==> src/rtl/tri_frame_pkg.sv <==
// Shared types and constants for the tri_frame_rx serial front end:
// frame states and line levels for the start and stop bits.
package tri_frame_pkg;

   typedef enum logic [2:0] {
      IDLE,
      D0,
      D1,
      D2,
      PAR,
      STOP,
      HOLD
   } state_t;

   localparam int   FRAME_BITS = 6;
   localparam logic START_LVL  = 1'b1;
   localparam logic STOP_LVL   = 1'b0;

endpackage

==> src/rtl/tri_frame_rx_sat_counter.sv <==
// Event counter that sticks at its all-ones value instead of wrapping.
module sat_counter #(
   parameter int W = 8
) (
   input  logic         clk,
   input  logic         rst,
   input  logic         inc,
   output logic [W-1:0] cnt
);

   always_ff @(posedge clk or posedge rst) begin
      if (rst)
         cnt <= '0;
      else if (inc && (cnt != {W{1'b1}}))
         cnt <= cnt + 1'b1;
   end

endmodule

==> src/rtl/tri_frame_rx.sv <==
// Deserialises start/X/Y/Z/parity/stop frames, delivers good frames through a
// valid/ready handshake and counts parity and framing errors.
module tri_frame_rx
   import tri_frame_pkg::*;
#(
   parameter int ODD   = 1,
   parameter int CNT_W = 8
) (
   input  logic             clk,
   input  logic             rst,
   input  logic             din,
   input  logic             din_vld,
   output logic             din_rdy,
   output logic             X,
   output logic             Y,
   output logic             Z,
   output logic             par_ok,
   output logic             out_vld,
   input  logic             out_rdy,
   output logic [CNT_W-1:0] pe_cnt,
   output logic [CNT_W-1:0] fe_cnt
);

   localparam logic ODD_BIT = (ODD != 0);

   function automatic logic parity_good(input logic a, input logic b,
                                        input logic c, input logic p);
      return ((a ^ b ^ c ^ p) == ODD_BIT);
   endfunction

   state_t state, state_nxt;
   logic   accept;
   logic   cap_x, cap_y, cap_z, cap_p;
   logic   deliver, frame_err, release_frame;
   logic   sx, sy, sz, sp;
   logic   good_par;

   assign din_rdy  = (state != HOLD);
   assign accept   = din_vld & din_rdy;
   assign good_par = parity_good(sx, sy, sz, sp);

   always_ff @(posedge clk or posedge rst) begin
      if (rst)
         state <= IDLE;
      else
         state <= state_nxt;
   end

   always_comb begin
      state_nxt     = state;
      cap_x         = 1'b0;
      cap_y         = 1'b0;
      cap_z         = 1'b0;
      cap_p         = 1'b0;
      deliver       = 1'b0;
      frame_err     = 1'b0;
      release_frame = 1'b0;
      case (state)
         IDLE: if (accept && din == START_LVL) state_nxt = D0;
         D0:   if (accept) begin cap_x = 1'b1; state_nxt = D1;   end
         D1:   if (accept) begin cap_y = 1'b1; state_nxt = D2;   end
         D2:   if (accept) begin cap_z = 1'b1; state_nxt = PAR;  end
         PAR:  if (accept) begin cap_p = 1'b1; state_nxt = STOP; end
         STOP: begin
            if (accept) begin
               if (din == STOP_LVL) begin
                  deliver   = 1'b1;
                  state_nxt = HOLD;
               end else begin
                  frame_err = 1'b1;
                  state_nxt = IDLE;
               end
            end
         end
         HOLD: begin
            if (out_rdy) begin
               release_frame = 1'b1;
               state_nxt     = IDLE;
            end
         end
         default: state_nxt = IDLE;
      endcase
   end

   // Shadow registers: only the frame in flight, so no reset needed
   always_ff @(posedge clk) begin
      if (cap_x) sx <= din;
      if (cap_y) sy <= din;
      if (cap_z) sz <= din;
      if (cap_p) sp <= din;
   end

   always_ff @(posedge clk or posedge rst) begin
      if (rst) begin
         X       <= 1'b0;
         Y       <= 1'b0;
         Z       <= 1'b0;
         par_ok  <= 1'b0;
         out_vld <= 1'b0;
      end else if (deliver) begin
         X       <= sx;
         Y       <= sy;
         Z       <= sz;
         par_ok  <= good_par;
         out_vld <= 1'b1;
      end else if (release_frame) begin
         out_vld <= 1'b0;
      end
   end

   // Parity errors still deliver the frame; framing errors drop it
   sat_counter #(.W(CNT_W)) u_pe_cnt (
      .clk (clk),
      .rst (rst),
      .inc (deliver & ~good_par),
      .cnt (pe_cnt)
   );

   sat_counter #(.W(CNT_W)) u_fe_cnt (
      .clk (clk),
      .rst (rst),
      .inc (frame_err),
      .cnt (fe_cnt)
   );

endmodule

==> config.mk <==
export PLATFORM = asap7
export DESIGN_NAME = tri_frame_rx
export DESIGN_NICKNAME = d
export VERILOG_FILES = /design/src/rtl/tri_frame_pkg.sv /design/src/rtl/tri_frame_rx_sat_counter.sv /design/src/rtl/tri_frame_rx.sv
export SDC_FILE = /design/constraint.sdc
export NUM_CORES = 1
export LEC_CHECK = 0
export BUFFER_PORTS_ARGS = -buffer_cell BUFx2_ASAP7_75t_R
export CORE_ASPECT_RATIO = 0.7
export CORE_MARGIN = 3
export CORE_UTILIZATION = 40
export CORNER = TC
export DETAILED_ROUTE_END_ITERATION = 10
export PLACE_DENSITY = 0.57
export RECOVER_POWER = 100
export SLEW_MARGIN = 20
export SYNTH_ARGS = -nofsm -noshare
export SYNTH_HDL_FRONTEND = slang
export SYNTH_SLANG_ARGS = --single-unit
export TNS_END_PERCENT = 1
==> constraint.sdc <==
# times in ps, capacitances in fF
create_clock -name clk -period 390 [get_ports clk]
set_input_delay 39 -clock clk [delete_from_list [all_inputs] [get_ports clk]]
set_output_delay 39 -clock clk [all_outputs]
set_load 2 [all_outputs]
Word level (Yosys, flattened, before mapping)

Cells that the tools add are included.

Add/sub/neg operators: 2
Equality and inequality tests: 16
Mux-type cells: 24
Bitwise logic cells: 6
Reductions and logical operators: 6

Operator list:

| operator            | count |
|---|---|
| $mux 3              | 8 |
| $pmux 3 s7          | 1 |
| $add 8x1->8 const B | 2 |
| $ne 8x8->1 const B  | 2 |
| $mux 1              | 15 |
| $ne 2x2->1 const B  | 7 |
| $eq 3x3->1 const B  | 3 |
| $reduce_and 7->1    | 1 |
| $eq 3x2->1 const B  | 2 |
| $eq 3x1->1 const B  | 1 |
| $logic_and 1x1->1   | 3 |
| $logic_not 3->1     | 1 |
| $ne 3x3->1 const B  | 1 |
| $xor 1x1->1         | 3 |
| $and 1x1->1         | 2 |
| $reduce_bool 2->1   | 1 |
| $not 1->1           | 1 |

Flip-flop bits (word level): 28
Input bits: 5
Output and inout bits: 22

Logic depth before layout (Yosys ltp)

Gate-level depths: netlist of run 1.

Depth in word-level cells: 6
Depth in mapped cells: 6

Hierarchy

A second synthesis of run 1 with hierarchy kept.

Cell total of the unflattened synthesis: 157
Area total of the unflattened synthesis: 21.841 um2

Modules (own cells, without submodules):

| module       | instances | cells each | area an instance (um2) | seq. area each (um2) |
|---|---|---|---|---|
| sat_counter  | 2         | 45         | 6.284                  | 3.033 |
| tri_frame_rx | 1         | 67         | 9.273                  | 4.199 |

Worst setup path before layout of run 1

Ideal clock, no wire load.

Kind: reg2reg
Start: register state[1]
End: register u_pe_cnt.cnt[2]
Library setup time: 26.8 ps
Arrival: 233.8 ps
Setup slack: 129.4 ps
Stages on the path, launching flop included: 6
Clock period less this slack: 260.6 ps
Cells stage by stage: DFFASRHQNx1 INVx2 OR5x1 BUFx6f OR5x1 XNOR2x1

Longest elaborated chain between the ends: 6
Elaborated cells on any way between the ends: 7
Those cells by class: 2 x eq/ne; 2 x mux; 2 x bitwise; 1 x reduce/logical

RTL lines:

| what                   | RTL line                       | text |
|---|---|---|
| start, declared        | tri_frame_rx.sv:31             | `state_t state, state_nxt;` |
| start signal, assigned | tri_frame_rx.sv:46             | `state <= state_nxt;` |
| $ne 3x3->1             | tri_frame_rx.sv:38             | `assign din_rdy = (state != HOLD);` |
| $and 1x1->1            | tri_frame_rx.sv:39             | `assign accept = din_vld & din_rdy;` |
| $mux 1                 | tri_frame_rx.sv:65             | `if (accept) begin` |
| $mux 1 *               | tri_frame_rx.sv:58             | `case (state)` |
| $and 1x1->1 *          | tri_frame_rx.sv:115            | `.inc (deliver & ~good_par),` |
| $logic_and 1x1->1 *    | tri_frame_rx_sat_counter.sv:14 | `else if (inc && (cnt != {W{1'b1}}))` |
| end signal, assigned   | tri_frame_rx_sat_counter.sv:15 | `cnt <= cnt + 1'b1;` |
| end, declared          | tri_frame_rx_sat_counter.sv:8  | `output logic [W-1:0] cnt` |

Mark *: on every way between the ends. The rest lies on a longest branch, timed or not.
A chain may end at the register's enable or synchronous reset.

Worst setup path in the final report of run 1

Start: register state[1]
End: register u_pe_cnt.cnt[6]

The elaborated chain is that of the path after synthesis.

==> results.json, run 1 <==
{
  "hold_viol": 0,
  "r2r_end": "u_pe_cnt.cnt[6]",
  "diodes": 0,
  "hold_buffers": 0,
  "cts_setup_buffers": 0,
  "syn_area_um2": 21.83,
  "start_util": 0.4175,
  "ir_worst_vdd_mv": 4.903,
  "crit_required_ps": 446,
  "drtPass1Iterations": 4,
  "min_period_over_period": 0.8550,
  "cp-endpoint": "u_pe_cnt.cnt[6]",
  "clock_path_buffers": 2,
  "clock_skew_ps": 6.589,
  "path_max_fanout": 10,
  "grt_max_degree": 25,
  "reg2reg_depth": 5,
  "dieArea_um2": 180.6,
  "setup.worst_path.start_class": "register",
  "outcome": "completed",
  "gp_congestion": 0.5378,
  "cp-end-kind": "register",
  "cts_buffers": 3,
  "drc": 0,
  "max_slew_margin": 0.3534,
  "power.leakage_nw": 16.36,
  "clock.fmax_ghz": 2.999,
  "rrSetupSlack_ps": 57,
  "hold_path_depth": 2,
  "synth-seq-area-share": 0.4703,
  "routed-via-count": 1550,
  "syn2layout_area_growth_pct": 19.31,
  "rows": 22,
  "die_h_um": 12.18,
  "ios": 27,
  "die_x_um": 14.83,
  "whs_ps": 10.20,
  "syn_inst": 153,
  "cts_root_buffer": "BUFx2",
  "wl_m3_um": 192,
  "drt_iter0_drc": 38,
  "clkLatencyLatePin_ps": 54,
  "cts_tree": "built",
  "crit_arrival_ps": 389,
  "grt_pass1_wl_um": 734,
  "p_total_uw": 384.9,
  "grt-ovfl-total": 0,
  "synth_cell_type_count": 29,
  "wl_um": 455,
  "clock-sinks": 28,
  "ys_seq_elements": 28,
  "avgRoutedWirePerCell_um": 1.835,
  "setup_violations": 0,
  "track_usage": 0.03061,
  "setup_tns_ps": 0,
  "rsz0062_at_grt": "no",
  "avgViaCountPerCell": 6.250,
  "syn_avg_cell_area_um2": 0.1427,
  "htree_levels": 1,
  "core_um2": 52.28,
  "ant_nets": 0,
  "n_fill_cell": 284,
  "power_density_nw_per_um2": 14780,
  "slew_violations": 0,
  "wl_m4_um": 48,
  "post_cts_resized": 0,
  "crit_type": "reg2reg",
  "clk_pin_slew_ps": 47,
  "r2r_start": "state[1]",
  "layout-drive-gt1-share": 0.2647,
  "crit_start": "state[1]",
  "hp-class": "in2reg",
  "first_global_vias": 1355,
  "ys_warn_count": 1,
  "portBuffers": 26,
  "nets": 210,
  "dp_hpwl_um": 361.8,
  "max_cap_viol_count": 0,
  "worstMarginPinSlew_ps": 206.9,
  "period_needed_ps": 333.4,
  "drt-m2-wl_um": 200
}
[routing by layer]
metal | up-vias | global-route usage | share of wire
M5 | 0 | 0.007965 | 0.029
M6 | 0 | 0 | 0
M3 | 106 | 0.05241 | 0.42
M4 | 14 | 0.01294 | 0.11
M7 | - | 0 | 0
M1 | 592 | - | -
M2 | 838 | 0.07566 | 0.44
[worst max-delay path, stage by stage, from the launching register on]
cell and delay (ps):
DFFASRHQNx1 86, INVx1 44, OR5x1 82, BUFx2 51, OR5x1 50, OA21x2 19
[cell type report]
| cell class | instances | area, µm² | share of cell area |
|---|---|---|---|
| clock buffer | 3 | 0.2187 | 0.008399 |
| clock inverter | 1 | 0.07290 | 0.002800 |
| inverter | 32 | 1.443 | 0.05543 |
| multi-input combinational | 88 | 9.667 | 0.3712 |
| sequential | 28 | 10.26 | 0.3942 |
| tap | 44 | 1.283 | 0.04927 |
| tie | 24 | 1.050 | 0.04031 |
| timing repair buffer | 28 | 2.041 | 0.07839 |
[power by group]
part           switching (mW)  internal [mW]  leakage, nW  total, mW
clock                  0.0265        0.00917        0.281     0.0357
combinational           0.100         0.0826         10.9      0.183
sequential             0.0381          0.128         5.13      0.166
[cells in the final DEF, fill, tap and decap left out]
| master | n |
|---|---|
| AOI21x1 | 3 |
| AND4x1 | 4 |
| OR5x1 | 8 |
| AO221x1 | 1 |
| AO21x1 | 7 |
| TIEHIx1 | 24 |
| INVx3 | 1 |
| OAI21x1 | 1 |
| XNOR2x2 | 6 |
| AND5x1 | 2 |
| OR2x2 | 2 |
| XNOR2x1 | 3 |
| OA21x2 | 11 |
| OA211x2 | 1 |
| AND3x1 | 3 |
| AOI221x1 | 1 |
| NOR3x1 | 3 |
| DFFHQNx1 | 4 |
| INVx1 | 31 |
| NOR2x1 | 9 |
| DFFASRHQNx1 | 24 |
| OR3x1 | 5 |
| XOR2x2 | 1 |
| NAND2x1 | 7 |
| INVx4 | 1 |
| BUFx2 | 31 |
| OR4x1 | 10 |
[cell families after synthesis]
| group | after synthesis | synth area share |
|---|---|---|
| flip-flops | 28 | 0.4703 |
| buffers and inverters | 36 | 0.08484 |
| AO/OA/AOI/OAI | 25 | 0.1222 |
| other | 1 | 0.002004 |
| AND/OR/NAND/NOR | 53 | 0.2452 |
| XOR/XNOR | 10 | 0.07548 |
[synthesized netlist by cell type (all sizes together)]
master     number  area, µm²
AND5            2     0.2333
AO21            7     0.6124
DFFASRHQN      24      9.098
BUF             4     0.3937
DFFHQN          4      1.166
OR2             2     0.1750
AOI21           3     0.3499
OR3             5     0.4374
OA211           1     0.1166
OAI21           1     0.1166
TIEHI           1    0.04374
NOR2            9     0.7873
AOI221          1     0.2041
OR5             8     0.9331
XOR2            1     0.1604
AND3            3     0.2624
AO221           1     0.1458
AND4            4     0.4082
NAND2           7     0.6124
NOR3            3     0.4811
OR4            10      1.021
XNOR2           9      1.487
OA21           11      1.123
INV            32      1.458
[registers in the layout (all words and copies together) (netlist names)]
name,cells
out_vld,1
state,3
sz,1
Z,1
u_fe_cnt.cnt,8
X,1
sp,1
par_ok,1
sx,1
Y,1
u_pe_cnt.cnt,8
sy,1
[per-stage QoR]
stage | std cells | area [µm²] | util | worst slack (ps)
global route | 248 | 26.04 | 0.4980 | 46.11
CTS | 248 | 26.08 | 0.4989 | 82.65
finish | 248 | 26.04 | 0.4980 | 56.57
floorplan | 176 | 22.83 | - | 129.4
detailed placement | 244 | 25.79 | 0.4933 | 84.37
global placement | 244 | 25.79 | 0.4933 | 90.36
[how the worst min path moves through the flow]
| stage | start | end | slack, ps |
|---|---|---|---|
| after floorplan | din_vld | state[0] | 40 |
| after global placement | out_vld | out_vld | 58 |
| after detailed placement | out_vld | out_vld | 58 |
| after CTS | din_vld | state[0] | 7 |
| after global routing | din_vld | state[0] | 6 |
| final | din_vld | state[0] | 10 |
No activity file was read; power rests on OpenSTA's default activity.
==> inputs of run 2 (changes only) <==
--- a/config.mk
+++ b/config.mk
@@ -6,6 +6,7 @@
 export NUM_CORES = 1
 export LEC_CHECK = 0
 export BUFFER_PORTS_ARGS = -buffer_cell BUFx2_ASAP7_75t_R
+export CAP_MARGIN = 20
 export CORE_ASPECT_RATIO = 0.7
 export CORE_MARGIN = 3
 export CORE_UTILIZATION = 40
@@ -16,5 +17,7 @@
 export SLEW_MARGIN = 20
 export SYNTH_ARGS = -nofsm -noshare
 export SYNTH_HDL_FRONTEND = slang
+export SYNTH_HIERARCHICAL = 1
+export SYNTH_MINIMUM_KEEP_SIZE = 0
 export SYNTH_SLANG_ARGS = --single-unit
 export TNS_END_PERCENT = 1
==> run 2 against run 1 <==
  * Non-clock buffer count unchanged
  * Critical path depth is 1 higher
  * Via count increased by 1.5%
  * Largest power group unchanged
  * Clock-buffer cell count is 1 higher
  * Hold slack got worse by 2.8 ps
  * Clock power is 17% higher
  * Register-to-register slack gained 10 ps
  * Global-route usage decreased by 0.21 points
==> results.json, run 2 <==
{
  "r2r_end": "u_pe_cnt/cnt[4]",
  "grt_max_degree": 16,
  "p_total_uw": 434.9,
  "post_cts_resized": 0,
  "cp-end-kind": "register",
  "clock_path_buffers": 2,
  "min_to": "state[0]",
  "path_max_fanout": 8,
  "die_h_um": 12.18,
  "layout-drive-gt1-share": 0.2823,
  "r2r_start": "state[1]",
  "rows": 22,
  "final_area_um2": 26.26,
  "clk_pin_slew_ps": 46,
  "grt-ovfl-total": 0,
  "synth-seq-area-share": 0.4700,
  "fin_cells": 253,
  "rsz0062_at_grt": "no",
  "hold_buffers": 1,
  "path_delay_family": "simple AND/OR/NAND/NOR gates",
  "avgRoutedWirePerCell_um": 1.727,
  "hold_viol": 0,
  "crit_arrival_ps": 356,
  "async_reset_ff_frac": 0.8571,
  "cts_tree": "built",
  "crit_path_top_delay_cell": "DFFASRHQNx1",
  "utilization": 0.5022,
  "rrSetupSlack_ps": 67,
  "netlist_top_cells_area": "DFFASRHQNx1 (42%), INVx1 (6.4%), DFFHQNx1 (5.3%)",
  "power.leakage_nw": 17.64,
  "postPlaceCellArea_um2": 25.88,
  "clock_skew_ps": 5.273,
  "cts_buffers": 3,
  "period_needed_ps": 323.0,
  "hold_path_depth": 2,
  "grt_pass1_wl_um": 682,
  "cts_root_buffer": "BUFx2",
  "max_cap_viol_count": 0,
  "holdCritStartpoint": "din_vld",
  "dieArea_um2": 180.7,
  "critPathMostFrequentCell": "INVx1",
  "synth_cell_type_count": 30,
  "max_slew_margin": 0.7672,
  "gp_congestion": 0.5642,
  "ant_nets": 0,
  "diodes": 0,
  "hp-class": "in2reg",
  "drt_iter0_drc": 40,
  "synth_flop_cell": "DFFASRHQNx1",
  "start_util": 0.4177,
  "crit_required_ps": 423,
  "yosysMostFrequentCell": "INVx1",
  "portBuffers": 26,
  "first_global_vias": 1378,
  "clock-sinks": 28,
  "critPathMaxStageDelay_ps": 89,
  "drc": 0,
  "synthTopCellsByCount": "INVx1 (32), DFFASRHQNx1 (24), OR3x1 (11)",
  "largestRegisters": "u_fe_cnt/cnt: 8 flops, u_pe_cnt/cnt: 8 flops, state: 3 flops",
  "htree_levels": 1,
  "cts_setup_buffers": 0,
  "layout_commonest_cell": "INVx1",
  "syn_inst": 157,
  "die_x_um": 14.83,
  "min_period_over_period": 0.8283,
  "power_density_nw_per_um2": 16560,
  "ir_worst_vdd_mv": 4.819,
  "path_buf_inv": 2,
  "track_usage": 0.02854,
  "ios": 27,
  "drtPass1Iterations": 2,
  "slew_violations": 0,
  "syn2layout_area_growth_pct": 20.23,
  "setup_tns_ps": 0,
  "yosysTopAreaCell": "DFFASRHQNx1",
  "final_cell_mix": "INVx1 (33), BUFx2 (31), DFFASRHQNx1 (24), TIEHIx1 (24), OR3x1 (11)",
  "routed-via-count": 1574,
  "wl_um": 437,
  "worstMarginPinSlew_ps": 74.51,
  "ys_seq_elements": 28,
  "nets": 215,
  "setup.worst_path.start_class": "register",
  "crit_type": "reg2reg",
  "outcome": "completed",
  "dp.cells": 248,
  "avgViaCountPerCell": 6.221,
  "ys_warn_count": 34,
  "syn_area_um2": 21.84,
  "crit_path_cell_trace": "INVx1 -> OR5x1 -> NOR2x1 -> INVx1 -> OR3x1 -> AOI22x1",
  "clock.fmax_ghz": 3.096,
  "clkLatencyLatePin_ps": 52,
  "syn_avg_cell_area_um2": 0.1391,
  "setup_violations": 0,
  "synth_top_area_share": 0.4166,
  "core_um2": 52.28,
  "dp_hpwl_um": 359,
  "reg2reg_depth": 6
}
## run 2: cell count changes in the layout (fill, tap and decap cells not counted), sizes merged, moves of 3 or more
cell	delta
OR3	+6
AOI21	+6
OR4	-9
OR2	+4
XNOR2	-5
OR5	-3
## run 2: cells by family after synthesis
| family | count (synthesis) | synth area share |
|---|---|---|
| AOI/OAI and AO/OA | 35 | 0.1776 |
| other | 3 | 0.006008 |
| xor gates and xnor gates | 5 | 0.03805 |
| and+or+nand+nor | 51 | 0.2316 |
| buffers and inverters | 35 | 0.07677 |
| DFF | 28 | 0.4700 |
## run 2: through the flow
stage               hold slack [ps]  setup WS, ps
floorplan                     34.58         104.5
global placement              57.41         98.77
detailed placement            58.06         99.03
CTS                           5.069         94.12
global route                  4.310         59.07
finish                        7.423         66.98
## run 2: how the worst max path moves through the flow
stage	start	endpoint	slack, ps	depth (start not counted)
floorplan	state[1]	u_pe_cnt/cnt[4]	104	7
global placement	state[1]	u_pe_cnt/cnt[4]	99	6
detailed placement	state[1]	u_pe_cnt/cnt[4]	99	6
CTS	state[1]	u_pe_cnt/cnt[4]	94	6
global route	state[1]	u_pe_cnt/cnt[4]	59	6
finish	state[1]	u_pe_cnt/cnt[4]	67	6
## run 2: power breakdown
part	switching (mW)	total (mW)	internal, mW
logic	0.0980	0.197	0.0991
registers	0.0535	0.196	0.143
clock network	0.0250	0.0416	0.0166
## run 2: layer usage
metal | GRT usage | wire [µm]
M2 | 0.06397 | 173
M3 | 0.05423 | 208
M4 | 0.01061 | 37
M5 | 0.009735 | 18
M6 | 0 | 0
M7 | 0 | 0
## run 2: final cells by class
cell class                      count  area, µm²
Timing Repair Buffer               28      2.041
Clock buffer                        4     0.3937
Fill cell                         305      26.03
Sequential cell                    28      10.26
Multi-Input combinational cell     91      9.710
Tap cell                           44      1.283
Tie cell                           24      1.050
Inverter                           34      1.516
## run 2: worst register-to-register path: cells and delay by family, from the launching register on
kind                   cells  stage delay (ps)
buffers and inverters      2               74
AO/OA/AOI/OAI              1               15
flip-flops                 1               89
AND/OR/NAND/NOR            3              126
==> inputs of run 3 (changes only) <==
==> constraint.sdc (replaced) <==
# times in ps, capacitances in fF
create_clock -name clk -period 310 [get_ports clk]
set_input_delay 31 -clock clk [delete_from_list [all_inputs] [get_ports clk]]
set_output_delay 31 -clock clk [all_outputs]
set_load 2 [all_outputs]
==> run 3 against run 2 <==
  * Maximum frequency increased by 14%
  * Core utilization up 0.61 points
  * Cell area up 1.2%
  * Critical path depth shrank 1
  * Clock skew grew 1.2 ps
  * Via count decreased by 0.57%
  * Non-clock buffer count rose by 4
  * Critical endpoint unchanged
==> results.json, run 3 (same netlist as run 2, synthesis figures left out) <==
{
  "clock.fmax_ghz": 3.540,
  "drt_iter0_drc": 32,
  "drc": 0,
  "final_area_um2": 26.58,
  "whs_ps": 1.554,
  "layout_commonest_cell": "BUFx2",
  "power.leakage_nw": 18.00,
  "clk_pin_slew_ps": 48,
  "clock_skew_ps": 6.476,
  "avgViaCountPerCell": 6.089,
  "grt_pass1_wl_um": 726,
  "cp-end-kind": "register",
  "grt-ovfl-total": 0,
  "diodes": 0,
  "min_period_over_period": 0.9113,
  "layout-drive-gt1-share": 0.3005,
  "power.internal_uw": 330.5,
  "routed-via-count": 1565,
  "dp_hpwl_um": 361.7,
  "first_global_vias": 1437,
  "rrSetupSlack_ps": 27,
  "clock-sinks": 28,
  "rows": 22,
  "grt_max_degree": 16,
  "p_comb_frac": 0.469,
  "setup_slack_ps": 27.49,
  "utilization": 0.5084,
  "cts_setup_buffers": 0,
  "postPlaceCellArea_um2": 26.14,
  "syn2layout_area_growth_pct": 21.69,
  "htree_levels": 1,
  "final_cell_mix": "BUFx2 (34), INVx1 (32), DFFASRHQNx1 (24), TIEHIx1 (24), OR3x1 (11)",
  "crit_type": "reg2reg",
  "max_cap_viol_count": 0,
  "largestRegisters": "u_fe_cnt/cnt: 8 flops, u_pe_cnt/cnt: 8 flops, state: 3 flops",
  "die_x_um": 14.83,
  "period_needed_ps": 282.5,
  "setup_violations": 0,
  "drtPass1Iterations": 2,
  "cts_root_buffer": "BUFx2",
  "ios": 27,
  "crit_required_ps": 344,
  "slew_violations": 0,
  "cts_buffers": 3,
  "crit_arrival_ps": 317,
  "seqPwrFrac": 0.437,
  "max_slew_margin": 0.7672,
  "hold_buffers": 2,
  "worstMarginPinSlew_ps": 74.49,
  "portBuffers": 26,
  "power_density_nw_per_um2": 20880,
  "dp.cells": 251,
  "ant_nets": 0,
  "setup_tns_ps": 0,
  "p_total_uw": 555.1,
  "hold_viol": 0,
  "n_fill_cell": 299,
  "track_usage": 0.02988,
  "setup.worst_path.start_class": "register",
  "die_h_um": 12.18,
  "rsz0062_at_grt": "no",
  "clkLatencyLatePin_ps": 54,
  "cts_tree": "built",
  "dp_slack_ps": 43.06,
  "clock_path_buffers": 2,
  "power_frac_clock": 0.094,
  "ir_worst_vdd_mv": 5.542,
  "nets": 219,
  "path_max_fanout": 8,
  "power_switching_uw": 224.5,
  "start_util": 0.4177,
  "core_um2": 52.28,
  "avgRoutedWirePerCell_um": 1.716,
  "dieArea_um2": 180.7,
  "power_switching_share": 0.4045,
  "wl_um": 441,
  "gp_congestion": 0.5671,
  "outcome": "completed",
  "fin_cells": 257,
  "post_cts_resized": 0,
  "hp-class": "in2async"
}
## run 3: area by class of cell
type / count / area (µm²) / share of cell area
tie cells: 24 / 1.050 / 0.03950
repair buffers: 32 / 2.347 / 0.08832
multi-input cells: 91 / 9.710 / 0.3653
inverters: 34 / 1.531 / 0.05760
clock buffers: 4 / 0.3937 / 0.01481
well taps: 44 / 1.283 / 0.04827
flip-flops and latches: 28 / 10.26 / 0.3862
## run 3: power groups by stage
stage	combinational, mW	sequential [mW]	clock, mW
6_report	0.260	0.242	0.0523
5_1_grt	0.278	0.248	0.0567
4_1_cts	0.271	0.242	0.0540
3_5_place_dp	0.270	0.247	0
3_3_place_gp	0.268	0.246	0
2_1_floorplan	0.195	0.243	0
## run 3: routing by layer
metal / global-route usage / up-vias / routed length [µm]
M5: 0.01040 / 0 / 19
M2: 0.06594 / 842 / 174
M3: 0.05837 / 87 / 216
M6: 0 / 0 / 0
M4: 0.009970 / 18 / 30
M7: 0 / - / 0
M1: - / 618 / -
## run 3: worst paths after layout
kind / from / to / cells after the start
min in group clk: din / sp / 2
worst max-delay path: state[0] / u_pe_cnt/cnt[4] / 5
worst max register to register: state[0] / u_pe_cnt/cnt[4] / 5
max in group asynchronous: rst / X / 3
worst min register to register: out_vld / out_vld / 1
worst min-delay path: rst / u_fe_cnt/cnt[4] / 3
## run 3: critical path, stage by stage (launching register included)
cell,delay (ps)
DFFASRHQNx1,89
OR5x1,56
NOR2x1,32
INVx1,33
OR3x1,39
AOI22x1,15
